### config.mk
export PLATFORM = ihp-sg13g2
export DESIGN_NAME = vs_hex_word_parser
export DESIGN_NICKNAME = d
export VERILOG_FILES = /design/src/rtl/vs_hex_word_parser.sv
export SDC_FILE = /design/constraint.sdc
export NUM_CORES = 1
export LEC_CHECK = 0
export ABC_AREA = 1
export BUFFER_PORTS_ARGS = -buffer_cell sg13g2_buf_1
export CAP_MARGIN = 20
export CORE_UTILIZATION = 40
export DETAILED_ROUTE_END_ITERATION = 6
export SKIP_CTS_REPAIR_TIMING = 1
export SLEW_MARGIN = 20
export SYNTH_ARGS = -nofsm -noshare
export SYNTH_HDL_FRONTEND = slang
export SYNTH_SLANG_ARGS = --single-unit
### constraint.sdc
create_clock -name CLK -period 1.6 [get_ports CLK]
set_input_delay 0.32 -clock CLK [delete_from_list [all_inputs] [get_ports CLK]]
set_output_delay 0.32 -clock CLK [all_outputs]
set_load 0.03 [all_outputs]
### src/rtl/vs_hex_word_parser.sv
// vs_hex_word_parser
// Accumulates ASCII hex digits MSB-first into a W-bit word and hands the word
// to the command layer when a terminator (CR, LF, space) arrives.
//
// Ports:
//   CLK, RST        clock (rising edge), synchronous active-high reset
//   ASCII/_VLD/_RDY byte input handshake from the UART receive path
//   WORD, WORD_CNT  parsed word (right-aligned) and its digit count
//   WORD_VLD/_RDY   word output handshake
//   ERR, ERR_CODE   one-cycle error pulse; 01 invalid char, 10 overflow,
//                   11 empty prefix
//
// Optional feature macro: VS_HEX_PREFIX_EN
//   When defined, a leading "0x"/"0X" is accepted and not counted as digits.
//
// state   | meaning
// IDLE    | no digits collected, terminators ignored
// ACC     | collecting digits
// DISCARD | after an error, swallowing bytes until a terminator
// HOLD    | word presented, waiting for WORD_RDY
module vs_hex_word_parser #(
    parameter int DIGITS = 4,
    parameter int W      = 4 * DIGITS,
    parameter int CW     = $clog2(DIGITS + 1)
) (
    input  logic          CLK,
    input  logic          RST,
    input  logic [7:0]    ASCII,
    input  logic          ASCII_VLD,
    output logic          ASCII_RDY,
    output logic [W-1:0]  WORD,
    output logic [CW-1:0] WORD_CNT,
    output logic          WORD_VLD,
    input  logic          WORD_RDY,
    output logic          ERR,
    output logic [1:0]    ERR_CODE
);

    localparam logic [1:0] S_IDLE    = 2'd0;
    localparam logic [1:0] S_ACC     = 2'd1;
    localparam logic [1:0] S_DISCARD = 2'd2;
    localparam logic [1:0] S_HOLD    = 2'd3;

    logic [1:0]    state_q, state_d;
    logic [W-1:0]  acc_q, acc_d;
    logic [CW-1:0] cnt_q, cnt_d;
    logic [W-1:0]  word_q, word_d;
    logic [CW-1:0] word_cnt_q, word_cnt_d;
    logic          word_vld_q, word_vld_d;
    logic          err_q, err_d;
    logic [1:0]    err_code_q, err_code_d;

    logic          is_dec, is_upper, is_lower, is_digit, is_term;
    logic [3:0]    dig_val;
    logic          accept;
    logic          take_pfx;   // byte is a legal "x" prefix right now
    logic          empty_pfx;  // terminator would close a prefix-only word

    assign is_dec   = (ASCII >= 8'h30) && (ASCII <= 8'h39);
    assign is_upper = (ASCII >= 8'h41) && (ASCII <= 8'h46);
    assign is_lower = (ASCII >= 8'h61) && (ASCII <= 8'h66);
    assign is_digit = is_dec || is_upper || is_lower;
    assign is_term  = (ASCII == 8'h0D) || (ASCII == 8'h0A) || (ASCII == 8'h20);
    // Letters: low nibble 1..6 maps to 10..15 for both cases.
    assign dig_val  = is_dec ? ASCII[3:0] : (ASCII[3:0] + 4'd9);

    assign accept   = ASCII_VLD && ASCII_RDY;

`ifdef VS_HEX_PREFIX_EN
    logic prefix_q, prefix_d;
    logic is_pfx;

    assign is_pfx    = (ASCII == 8'h78) || (ASCII == 8'h58);
    // The prefix is only legal right after a single leading '0'.
    assign take_pfx  = is_pfx && !prefix_q && (cnt_q == CW'(1)) && (acc_q == '0);
    assign empty_pfx = prefix_q && (cnt_q == '0);

    always_comb begin
        prefix_d = prefix_q;
        if ((state_q == S_ACC) && accept && take_pfx) begin
            prefix_d = 1'b1;
        end
        if (state_d != S_ACC) begin
            prefix_d = 1'b0;
        end
    end

    always_ff @(posedge CLK) begin
        if (RST) begin
            prefix_q <= 1'b0;
        end else begin
            prefix_q <= prefix_d;
        end
    end
`else
    assign take_pfx  = 1'b0;
    assign empty_pfx = 1'b0;
`endif

    always_comb begin
        state_d    = state_q;
        acc_d      = acc_q;
        cnt_d      = cnt_q;
        word_d     = word_q;
        word_cnt_d = word_cnt_q;
        word_vld_d = word_vld_q;
        err_d      = 1'b0;
        err_code_d = 2'b00;

        case (state_q)
            S_IDLE: begin
                if (accept) begin
                    if (is_digit) begin
                        acc_d   = W'(dig_val);
                        cnt_d   = CW'(1);
                        state_d = S_ACC;
                    end else if (!is_term) begin
                        err_d      = 1'b1;
                        err_code_d = 2'b01;
                        state_d    = S_DISCARD;
                    end
                end
            end
            S_ACC: begin
                if (accept) begin
                    if (is_digit) begin
                        if (cnt_q == CW'(DIGITS)) begin
                            err_d      = 1'b1;
                            err_code_d = 2'b10;
                            acc_d      = '0;
                            cnt_d      = '0;
                            state_d    = S_DISCARD;
                        end else begin
                            acc_d = (acc_q << 4) | W'(dig_val);
                            cnt_d = cnt_q + CW'(1);
                        end
                    end else if (is_term) begin
                        if (empty_pfx) begin
                            err_d      = 1'b1;
                            err_code_d = 2'b11;
                            acc_d      = '0;
                            cnt_d      = '0;
                            state_d    = S_IDLE;
                        end else begin
                            word_d     = acc_q;
                            word_cnt_d = cnt_q;
                            word_vld_d = 1'b1;
                            state_d    = S_HOLD;
                        end
                    end else if (take_pfx) begin
                        acc_d = '0;
                        cnt_d = '0;
                    end else begin
                        err_d      = 1'b1;
                        err_code_d = 2'b01;
                        acc_d      = '0;
                        cnt_d      = '0;
                        state_d    = S_DISCARD;
                    end
                end
            end
            S_DISCARD: begin
                if (accept && is_term) begin
                    state_d = S_IDLE;
                end
            end
            default: begin  // S_HOLD: ASCII_RDY is low, bytes are not taken
                if (word_vld_q && WORD_RDY) begin
                    word_vld_d = 1'b0;
                    acc_d      = '0;
                    cnt_d      = '0;
                    state_d    = S_IDLE;
                end
            end
        endcase
    end

    always_ff @(posedge CLK) begin
        if (RST) begin
            state_q    <= S_IDLE;
            acc_q      <= '0;
            cnt_q      <= '0;
            word_q     <= '0;
            word_cnt_q <= '0;
            word_vld_q <= 1'b0;
            err_q      <= 1'b0;
            err_code_q <= 2'b00;
        end else begin
            state_q    <= state_d;
            acc_q      <= acc_d;
            cnt_q      <= cnt_d;
            word_q     <= word_d;
            word_cnt_q <= word_cnt_d;
            word_vld_q <= word_vld_d;
            err_q      <= err_d;
            err_code_q <= err_code_d;
        end
    end

    assign ASCII_RDY = (state_q != S_HOLD);
    assign WORD      = word_q;
    assign WORD_CNT  = word_cnt_q;
    assign WORD_VLD  = word_vld_q;
    assign ERR       = err_q;
    assign ERR_CODE  = err_code_q;

endmodule

==> run summary, run 1 <==
CTS clk-pin slew, worst paths: 0.04 ns
Initial Utilization: 41.2%
Sequential share of the synthesized area: 53.0%
Syn Area/Cell: 15.2 um2
Port Buffers: 35
Placer Congestion: 0.490
Max_cap viols: 0
Detailed Route WL: 6380 um
WP data required: 1.70 ns
Pleak: 326 nW
Row cnt: 26
Cells after Synth: 267
Vias post-DR: 1,830
First-pass GRT wire length: 10,700 um
TAP cells: 0
Reg2reg start: state_q[1]
Final Max Tran Viols: 0
RSZ-0062 raised after global routing: false
Max incr delay on CP: 0.15 ns
Power after layout: 0.00220 W
DRC: 0
CTS Buf Count: 9
Peak VDD IR: 3.18 mV
Cell depth of the worst hold path: 2
Outcome: finished, final reports clean
Die width: 136 um
DIE HEIGHT: 136 um
Congestion Overflow GR: 0
CTS tree: done
Crit end category: flip-flop
ANT cells: 0
Area leader, netlist: dfrbpq_1
CP Max Fanout: 8
YS warnings: 1
Worst setup SP type: input pin
Max-fanout violation count: 0
Post-route minimum period: 1.31 ns
Hold path start: WORD[15]
Yosys top cell area share: 53.0%
WHS: 0.285 ns
Fmax: 766 MHz
Share of cells above drive strength 1: 6.83%
Post-route setup slack: 0.294 ns
Slew HR: 90.8%
P&R area growth vs syn: 17.4%
Nets@finish: 376
Hpwl dp: 5150 um
H-tree level count: 3
I/O Pins: 36
FF+latch count, synth: 44
R2r setup slk: 0.32 ns
Most frequent cells in the layout: buf_1 (50), dfrbpq_1 (44), tiehi (44)
Area contributors post-synth: dfrbpq_1 (53%), a21oi_1 (9.4%), nand2_1 (7.7%)
Insertion delay of the later-clocked pin in the worst-skew pair: 0.23 ns
Period utilization: 81.6%
WHS Endpoint: WORD[15]
Routed Antenna Nets: 0
Leading cell type in the layout, fill and taps excluded: buf_1
1st-pass router iterations: 4
Most Frequent Cell on Critical Path: nand2_1
Clock Path Buffers: 2
Worst r2r dst: acc_q[6]
Arr. time, crit path: 1.41 ns
Final setup fails: 0
Crit Path Category: input pin to flip-flop
HP Class: flip-flop to flip-flop
Vias in the first global route: 1,918
Final Hold Viols: 0
Initial antenna violation count: 0
Via density: 5.00
Clock Tree Root: buf_4
Total core area: 9860 um2
Tot GR Track Use: 5.15%
DR iter-0 viols: 50
Netlist cell types: 24
Worst-path cell chain: buf_1, inv_2, nand2_1, nand2_1, nand2_1, nand2_1, nand3_1, nor2_2, nand2_2, buf_2, buf_1, a21oi_1
TNS Setup: 0 ns
Slew @ Worst Pin: 0.231 ns
Slowest-stage cell, CP: buf_2
Routed WL per cell: 17.4 um
Pwr/cell area: 460 nW/um2
Post-place setup slack: 0.0418 ns
Final instance area: 4780 um2
Clock sinks: 44
DP Area: 4620 um2
FF-to-FF path depth: 8
DIE AREA: 18,400 um2
Synth Cell Area: 4070 um2
Layout Skew: 0.00237 ns
Largest net degree at the start of global routing: 9
## cells in the mapped netlist
cell,n
a21oi_1,42
and3_1,1
buf_1,5
buf_2,1
buf_4,2
buf_8,4
dfrbpq_1,44
inv_1,32
inv_2,1
inv_4,1
nand2_1,43
nand2_2,1
nand2b_1,2
nand3_1,25
nand4_1,2
nor2_1,16
nor2_2,7
nor2b_1,8
nor3_1,2
nor3_2,1
nor4_1,1
o21ai_1,21
tiehi,1
xnor2_1,4
## area by class of cell
class	count	area [um2]
Timing Repair Buffer	55	414
Clock buffer	9	131
Clock inverter	4	21.8
Multi-Input combinational cell	176	1540
Inverter	34	192
Tie cell	44	319
Sequential cell	44	2160
Fill cell	621	5080
## state kept, by name, indices dropped and copies added, names as in the netlist
signal and count:
WORD 16, acc_q 16, WORD_CNT 3, cnt_q 3, ERR_CODE 2, state_q 2
ERR 1, WORD_VLD 1
## kinds of logic (layout without fill, tap and decap cells)
| kind of cell | after synthesis | in the layout | share of synthesized area (%) |
|---|---|---|---|
| XOR/XNOR | 4 | 4 | 1.43 |
| AO/OA/AOI/OAI | 63 | 63 | 14.1 |
| other | 1 | 44 | 0.178 |
| AND/OR/NAND/NOR | 109 | 109 | 22.4 |
| buffers and inverters | 46 | 102 | 8.88 |
| flip-flops | 44 | 44 | 53.0 |
## power breakdown
group / internal, W / switching [W]
clock: 0.000214 / 0.000235
combinational: 0.0000662 / 0.000136
sequential: 0.00153 / 0.0000182
## metal layers
| layer | wire, um | global-route usage (%) | vias to the layer above |
|---|---|---|---|
| Metal5 | 0 | 0 | - |
| Metal1 | - | - | 1051 |
| Metal3 | 2700 | 7.86 | 10 |
| Metal4 | 50 | 0 | 0 |
| Metal2 | 3630 | 13.4 | 769 |
## per-stage QoR
stage / cells / utilization (%)
finish: 366 / 48.4
global route: 366 / 48.4
CTS: 366 / 48.4
detailed placement: 353 / 46.9
global placement: 353 / 46.9
floorplan: 310 / -
## critical path: cells and delay by family
family / cells / cell delay [ns]
buf+inv: 4 / 0.43
simple gates: 7 / 0.57
compound gates: 1 / 0.09
## worst max-delay path by stage
| stage | start | to |
|---|---|---|
| 5_1_grt | ASCII[0] | WORD[0] |
| 3_3_place_gp | ASCII[0] | WORD[1] |
| 3_5_place_dp | ASCII[0] | WORD[14] |
| 2_1_floorplan | ASCII[4] | WORD_CNT[1] |
| 4_1_cts | ASCII[0] | WORD[14] |
| 6_report | ASCII[0] | WORD[14] |
No activity file was read; power rests on OpenSTA's default activity.
==> inputs of run 2 (changes only) <==
==> constraint.sdc (replaced) <==
create_clock -name CLK -period 1.1 [get_ports CLK]
set_input_delay 0.22 -clock CLK [delete_from_list [all_inputs] [get_ports CLK]]
set_output_delay 0.22 -clock CLK [all_outputs]
set_load 0.03 [all_outputs]
==> run 2 against run 1 <==
  * The run now ends with setup timing unresolved
  * Final cell count up 13%
  * Clock-buffer cell count up 3
  * Die area unchanged
  * Clock skew up 0.0053 ns
  * Global-route usage up 0.45 points
  * Sequential power up 45%
  * First-iteration DRC count up 100%
  * Clock power up 59%
  * Sequential cell count unchanged
  * Critical path depth down 1
  * Critical endpoint is now acc_q[13]
  * Largest cell class unchanged
==> run summary, run 2 (synthesis gave the netlist of run 1 again) <==
Cell depth of the worst hold path: 2
1st-pass router iterations: 4
Pwr/cell area: 614 nW/um2
Total core area: 9860 um2
Layout Skew: 0.00768 ns
RSZ-0062 raised after global routing: true
Placed cells: 389
Row cnt: 26
Period utilization: 101%
DIE HEIGHT: 136 um
Tot GR Track Use: 5.59%
Peak VDD IR: 4.66 mV
Post-route setup slack: -0.00879 ns
Initial Utilization: 41.2%
Share of cells above drive strength 1: 23.5%
FF-to-FF path depth: 7
I/O Pins: 36
Clock sinks: 44
Vias post-DR: 2,040
Placer Congestion: 0.509
Initial antenna violation count: 0
Most frequent cells in the layout: buf_1 (72), tiehi (44), dfrbpq_1 (42)
TAP cells: 0
Insertion delay of the later-clocked pin in the worst-skew pair: 0.23 ns
Final setup fails: 1
Worst setup SP type: input pin
Fmax: 902 MHz
Vias in the first global route: 2,126
WP data required: 1.21 ns
Final Hold Viols: 0
Port Buffers: 35
Max-fanout violation count: 0
Largest net degree at the start of global routing: 9
First-pass GRT wire length: 11,700 um
Violated checks: setup timing
Leading cell type in the layout, fill and taps excluded: buf_1
Hold path start: WORD[11]
CTS Buf Count: 9
WHS Endpoint: WORD[11]
Via density: 4.95
Routed Antenna Nets: 0
HP Class: flip-flop to flip-flop
End-of-flow core utilization: 56.9%
Crit Path Category: input pin to flip-flop
Routed WL per cell: 18.0 um
Layout Cells excl Fill: 412
CP Max Fanout: 8
H-tree level count: 3
Detailed Route WL: 7410 um
DR iter-0 viols: 102
CTS tree: done
ANT cells: 0
Reg2reg start: state_q[1]
P&R area growth vs syn: 38.0%
Congestion Overflow GR: 0
Outcome: finished with violations
R2r setup slk: 0.01 ns
Max_cap viols: 0
Slew @ Worst Pin: 0.184 ns
CTS clk-pin slew, worst paths: 0.04 ns
Hpwl dp: 5360 um
DRC: 0
# fillers: 552
Post-place setup slack: -0.260 ns
Arr. time, crit path: 1.22 ns
Pleak: 294 nW
Clock Tree Root: buf_4
Slew HR: 92.7%
Die width: 136 um
Worst r2r dst: acc_q[13]
Nets@finish: 419
DIE AREA: 18,400 um2
Post-route minimum period: 1.11 ns
Crit end category: flip-flop
Final Max Tran Viols: 0
Clock Path Buffers: 2
-- run 2: how the worst max path moves through the flow --
stage               cells after the start           to  slack [ns]       start
finish                                 11    acc_q[13]      -0.009    ASCII[1]
global route                            9   state_q[0]       -0.06  state_q[1]
CTS                                     8     acc_q[8]       -0.07  state_q[1]
detailed placement                     11     acc_q[2]       -0.26    ASCII[4]
global placement                       11     acc_q[2]       -0.25    ASCII[4]
floorplan                              10  WORD_CNT[1]       -0.04    ASCII[1]
-- run 2: final cells by class --
type,instances,area (um2),area share (%)
multi-input cells,176,1730,30.9
clock inverters,4,21.8,0.388
tie cells,44,319,5.69
inverters,34,209,3.72
clock buffers,12,152,2.72
repair buffers,98,1020,18.1
flip-flops and latches,44,2160,38.5
-- run 2: worst max-delay path: stages --
cell and delay [ns]:
buf_2 0.08, nor2_2 0.05, nand2_1 0.04, nand2_1 0.06, nor2_1 0.08, nor2_2 0.05, buf_2 0.09, nor3_2 0.15
buf_2 0.18, nand3_1 0.13, a21oi_2 0.07
-- run 2: routing by layer --
metal   share of wire (%)  vias up  routed length [um]  GRT usage [%]
Metal5                  0        -                   0              0
Metal3                 42       23                3140           9.18
Metal4                1.9        0                 141              0
Metal2                 56      861                4120           13.7
Metal1                  -     1156                   -              -
-- run 2: metrics by stage --
stage	instance area (um2)	power [W]	TNS (ns)	hold WS [ns]
finish	5610	0.00345	-0.00879	0.288
global route	5610	0.00359	-0.954	0.305
global placement	4990	0.00263	-8.86	0.276
detailed placement	4990	0.00263	-9.46	0.278
CTS	5160	0.00334	-0.978	0.275
floorplan	4460	0.00253	-0.361	0.284
-- run 2: report_power, final --
group	internal [W]	switching [W]
clock network	0.000342	0.000370
registers	0.00222	0.0000200
logic	0.000222	0.000269
total	0.00279	0.000659
==> inputs of run 3 (changes only) <==
--- a/config.mk
+++ b/config.mk
@@ -5,7 +5,7 @@
 export SDC_FILE = /design/constraint.sdc
 export NUM_CORES = 1
 export LEC_CHECK = 0
-export ABC_AREA = 1
+export ABC_AREA = 0
 export BUFFER_PORTS_ARGS = -buffer_cell sg13g2_buf_1
 export CAP_MARGIN = 20
 export CORE_UTILIZATION = 40
==> run 3 against run 2 <==
  * Via count is 2.2% higher
  * Maximum frequency is 4.9% lower
  * Final area hardly changed
  * Largest power group unchanged
  * The flow still finishes with violations (setup timing)
  * Clock skew is 0.0033 ns lower
  * Sequential cell count stayed put
  * Largest cell class unchanged
  * Critical path depth stayed put
==> run summary, run 3 <==
Routed Antenna Nets: 0
H-tree level count: 3
Final Max Tran Viols: 0
First-pass GRT wire length: 12,400 um
CTS tree: done
RSZ-0062 raised after global routing: true
Share of cells above drive strength 1: 14.6%
Congestion Overflow GR: 0
Cells after Synth: 257
CTS clk-pin slew, worst paths: 0.04 ns
Comb pwr share: 7.0%
CP Max Fanout: 6
Hpwl dp: 6060 um
Arr. time, crit path: 1.27 ns
Period utilization: 106%
Sw Share: 15.4%
DRC: 0
Internal Power: 0.00258 W
FF+latch count, synth: 44
Die width: 137 um
Beginning of the critical path: ASCII[0]
Vias in the first global route: 2,145
Post-synth top cells: dfrbpq_1 (44), nand2_1 (44), a21oi_1 (38)
Sequential share of the synthesized area: 51.7%
Synth Cell Area: 4170 um2
YS warnings: 1
Slew @ Worst Pin: 0.206 ns
Pleak: 301 nW
I/O Pins: 36
Area leader, netlist: dfrbpq_1
1st-pass router iterations: 4
Yosys top cell area share: 51.7%
Crit Path Category: input pin to flip-flop
Metal3 Wirelength: 3090 um
Fmax: 858 MHz
WP data required: 1.20 ns
Clock Tree Root: buf_4
DR iter-0 viols: 108
Area contributors post-synth: dfrbpq_1 (52%), a21oi_1 (8.3%), nand2_1 (7.7%)
Clock power share: 21.5%
Tot GR Track Use: 5.72%
Metal4 routed WL: 188 um
Reg2reg start: state_q[0]
Layout Skew: 0.00438 ns
ANT cells: 0
Crit end category: flip-flop
Post-route minimum period: 1.17 ns
Detailed Route WL: 7750 um
Sw Pwr: 0.000468 W
Max-fanout violation count: 0
Via density: 5.07
Vias post-DR: 2,085
Final Hold Viols: 0
Worst r2r dst: WORD[15]
DIE HEIGHT: 137 um
Initial Utilization: 41.7%
Largest net degree at the start of global routing: 9
Syn Area/Cell: 16.2 um2
Total core area: 10,000 um2
Final setup fails: 28
CP Capture Point: WORD[15]
Max_cap viols: 0
DIE AREA: 18,800 um2
Metal2 wire length: 4470 um
Clock Path Buffers: 2
CTS Buf Count: 9
HP Class: flip-flop to flip-flop
Placed cells: 386
TNS Setup: -1.19 ns
TAP cells: 0
Most frequent cells in the layout: buf_1 (91), tiehi (44), dfrbpq_1 (42)
Violated checks: setup timing
Outcome: finished with violations
Row cnt: 26
Routed WL per cell: 18.9 um
Leading cell type in the layout, fill and taps excluded: buf_1
Slew HR: 91.8%
WHS: 0.294 ns
Nets@finish: 421
Placer Congestion: 0.480
Insertion delay of the later-clocked pin in the worst-skew pair: 0.23 ns
Worst setup SP type: input pin
Port Buffers: 35
Clock sinks: 44
Peak VDD IR: 6.58 mV
Post-synth top flop: dfrbpq_1
Post-route setup slack: -0.0654 ns
Pwr/cell area: 544 nW/um2
P&R area growth vs syn: 34.6%
R2r setup slk: -0.03 ns
Netlist cell types: 31
Initial antenna violation count: 0
FF-to-FF path depth: 9
Part of the power in registers: 71.5%
Layout Cells excl Fill: 411
-- run 3: cell count changes after synthesis, moves of 4 or more --
cell	change
nor2_2	-6
nand4_1	+4
nand2b_1	+11
inv_1	-25
a22oi_1	+4
and2_1	+4
nor2_1	-7
buf_2	+4
a21oi_1	-4
o21ai_1	-5
-- run 3: final cells by class --
cell class                 instances  area [um2]
multi-input combinational        187        1790
clock buffer                       9         131
inverter                           7        39.9
tie                               44         319
sequential                        44        2160
fill                             567        4390
timing repair buffer             116        1150
clock inverter                     4        21.8
-- run 3: layer usage --
metal,part of all wire [%],vias to the layer above,track usage (%)
Metal1,-,1179,-
Metal2,58,872,15.7
Metal3,40,34,8.17
Metal4,2.4,0,0
Metal5,0,-,0
-- run 3: critical path, cell delays in order --
cell     delay (ns)
buf_16         0.06
or3_1          0.16
and4_1         0.12
buf_2          0.09
nor3_2         0.10
nand4_1        0.13
buf_2          0.13
buf_8          0.09
buf_4          0.08
nand2_1        0.04
a21oi_1        0.06
-- run 3: power groups by stage --
stage          clock network [W]  registers, W  logic (W)
2_1_floorplan                  0       0.00221   0.000124
3_3_place_gp                   0       0.00221   0.000177
3_5_place_dp                   0       0.00221   0.000179
4_1_cts                 0.000689       0.00218   0.000180
5_1_grt                 0.000747       0.00218   0.000237
6_report                0.000657       0.00218   0.000213
-- run 3: metrics by stage --
step / power [W] / worst slack, ns / area, um2 / utilization [%]
6_report: 0.00305 / -0.0654 / 5610 / 56.1
5_1_grt: 0.00316 / -0.133 / 5610 / 56.1
4_1_cts: 0.00305 / -0.129 / 5290 / 52.8
3_5_place_dp: 0.00239 / -0.356 / 5130 / 51.3
3_3_place_gp: 0.00238 / -0.297 / 5130 / 51.3
2_1_floorplan: 0.00234 / -0.171 / 4630 / -
-- run 3: cells by family (layout without fill, tap and decap cells) --
kind of cell    Yosys count  in the layout  share of synthesized area [%]
xor+xnor                  4              4                           1.39
other cells               1             44                          0.174
flops                    44             44                           51.7
buf+inv                  25            136                           7.53
compound gates           61             61                           13.8
simple gates            122            122                           25.4
-- run 3: how the worst min path moves through the flow --
stage	from	end	slack (ns)	depth (start not counted)
after global routing	WORD[3]	WORD[3]	0.31	2
final	WORD[3]	WORD[3]	0.29	2
after floorplan	acc_q[12]	WORD[12]	0.27	2
after detailed placement	acc_q[12]	WORD[12]	0.28	2
after CTS	acc_q[12]	WORD[12]	0.30	2
after global placement	acc_q[15]	WORD[15]	0.28	2
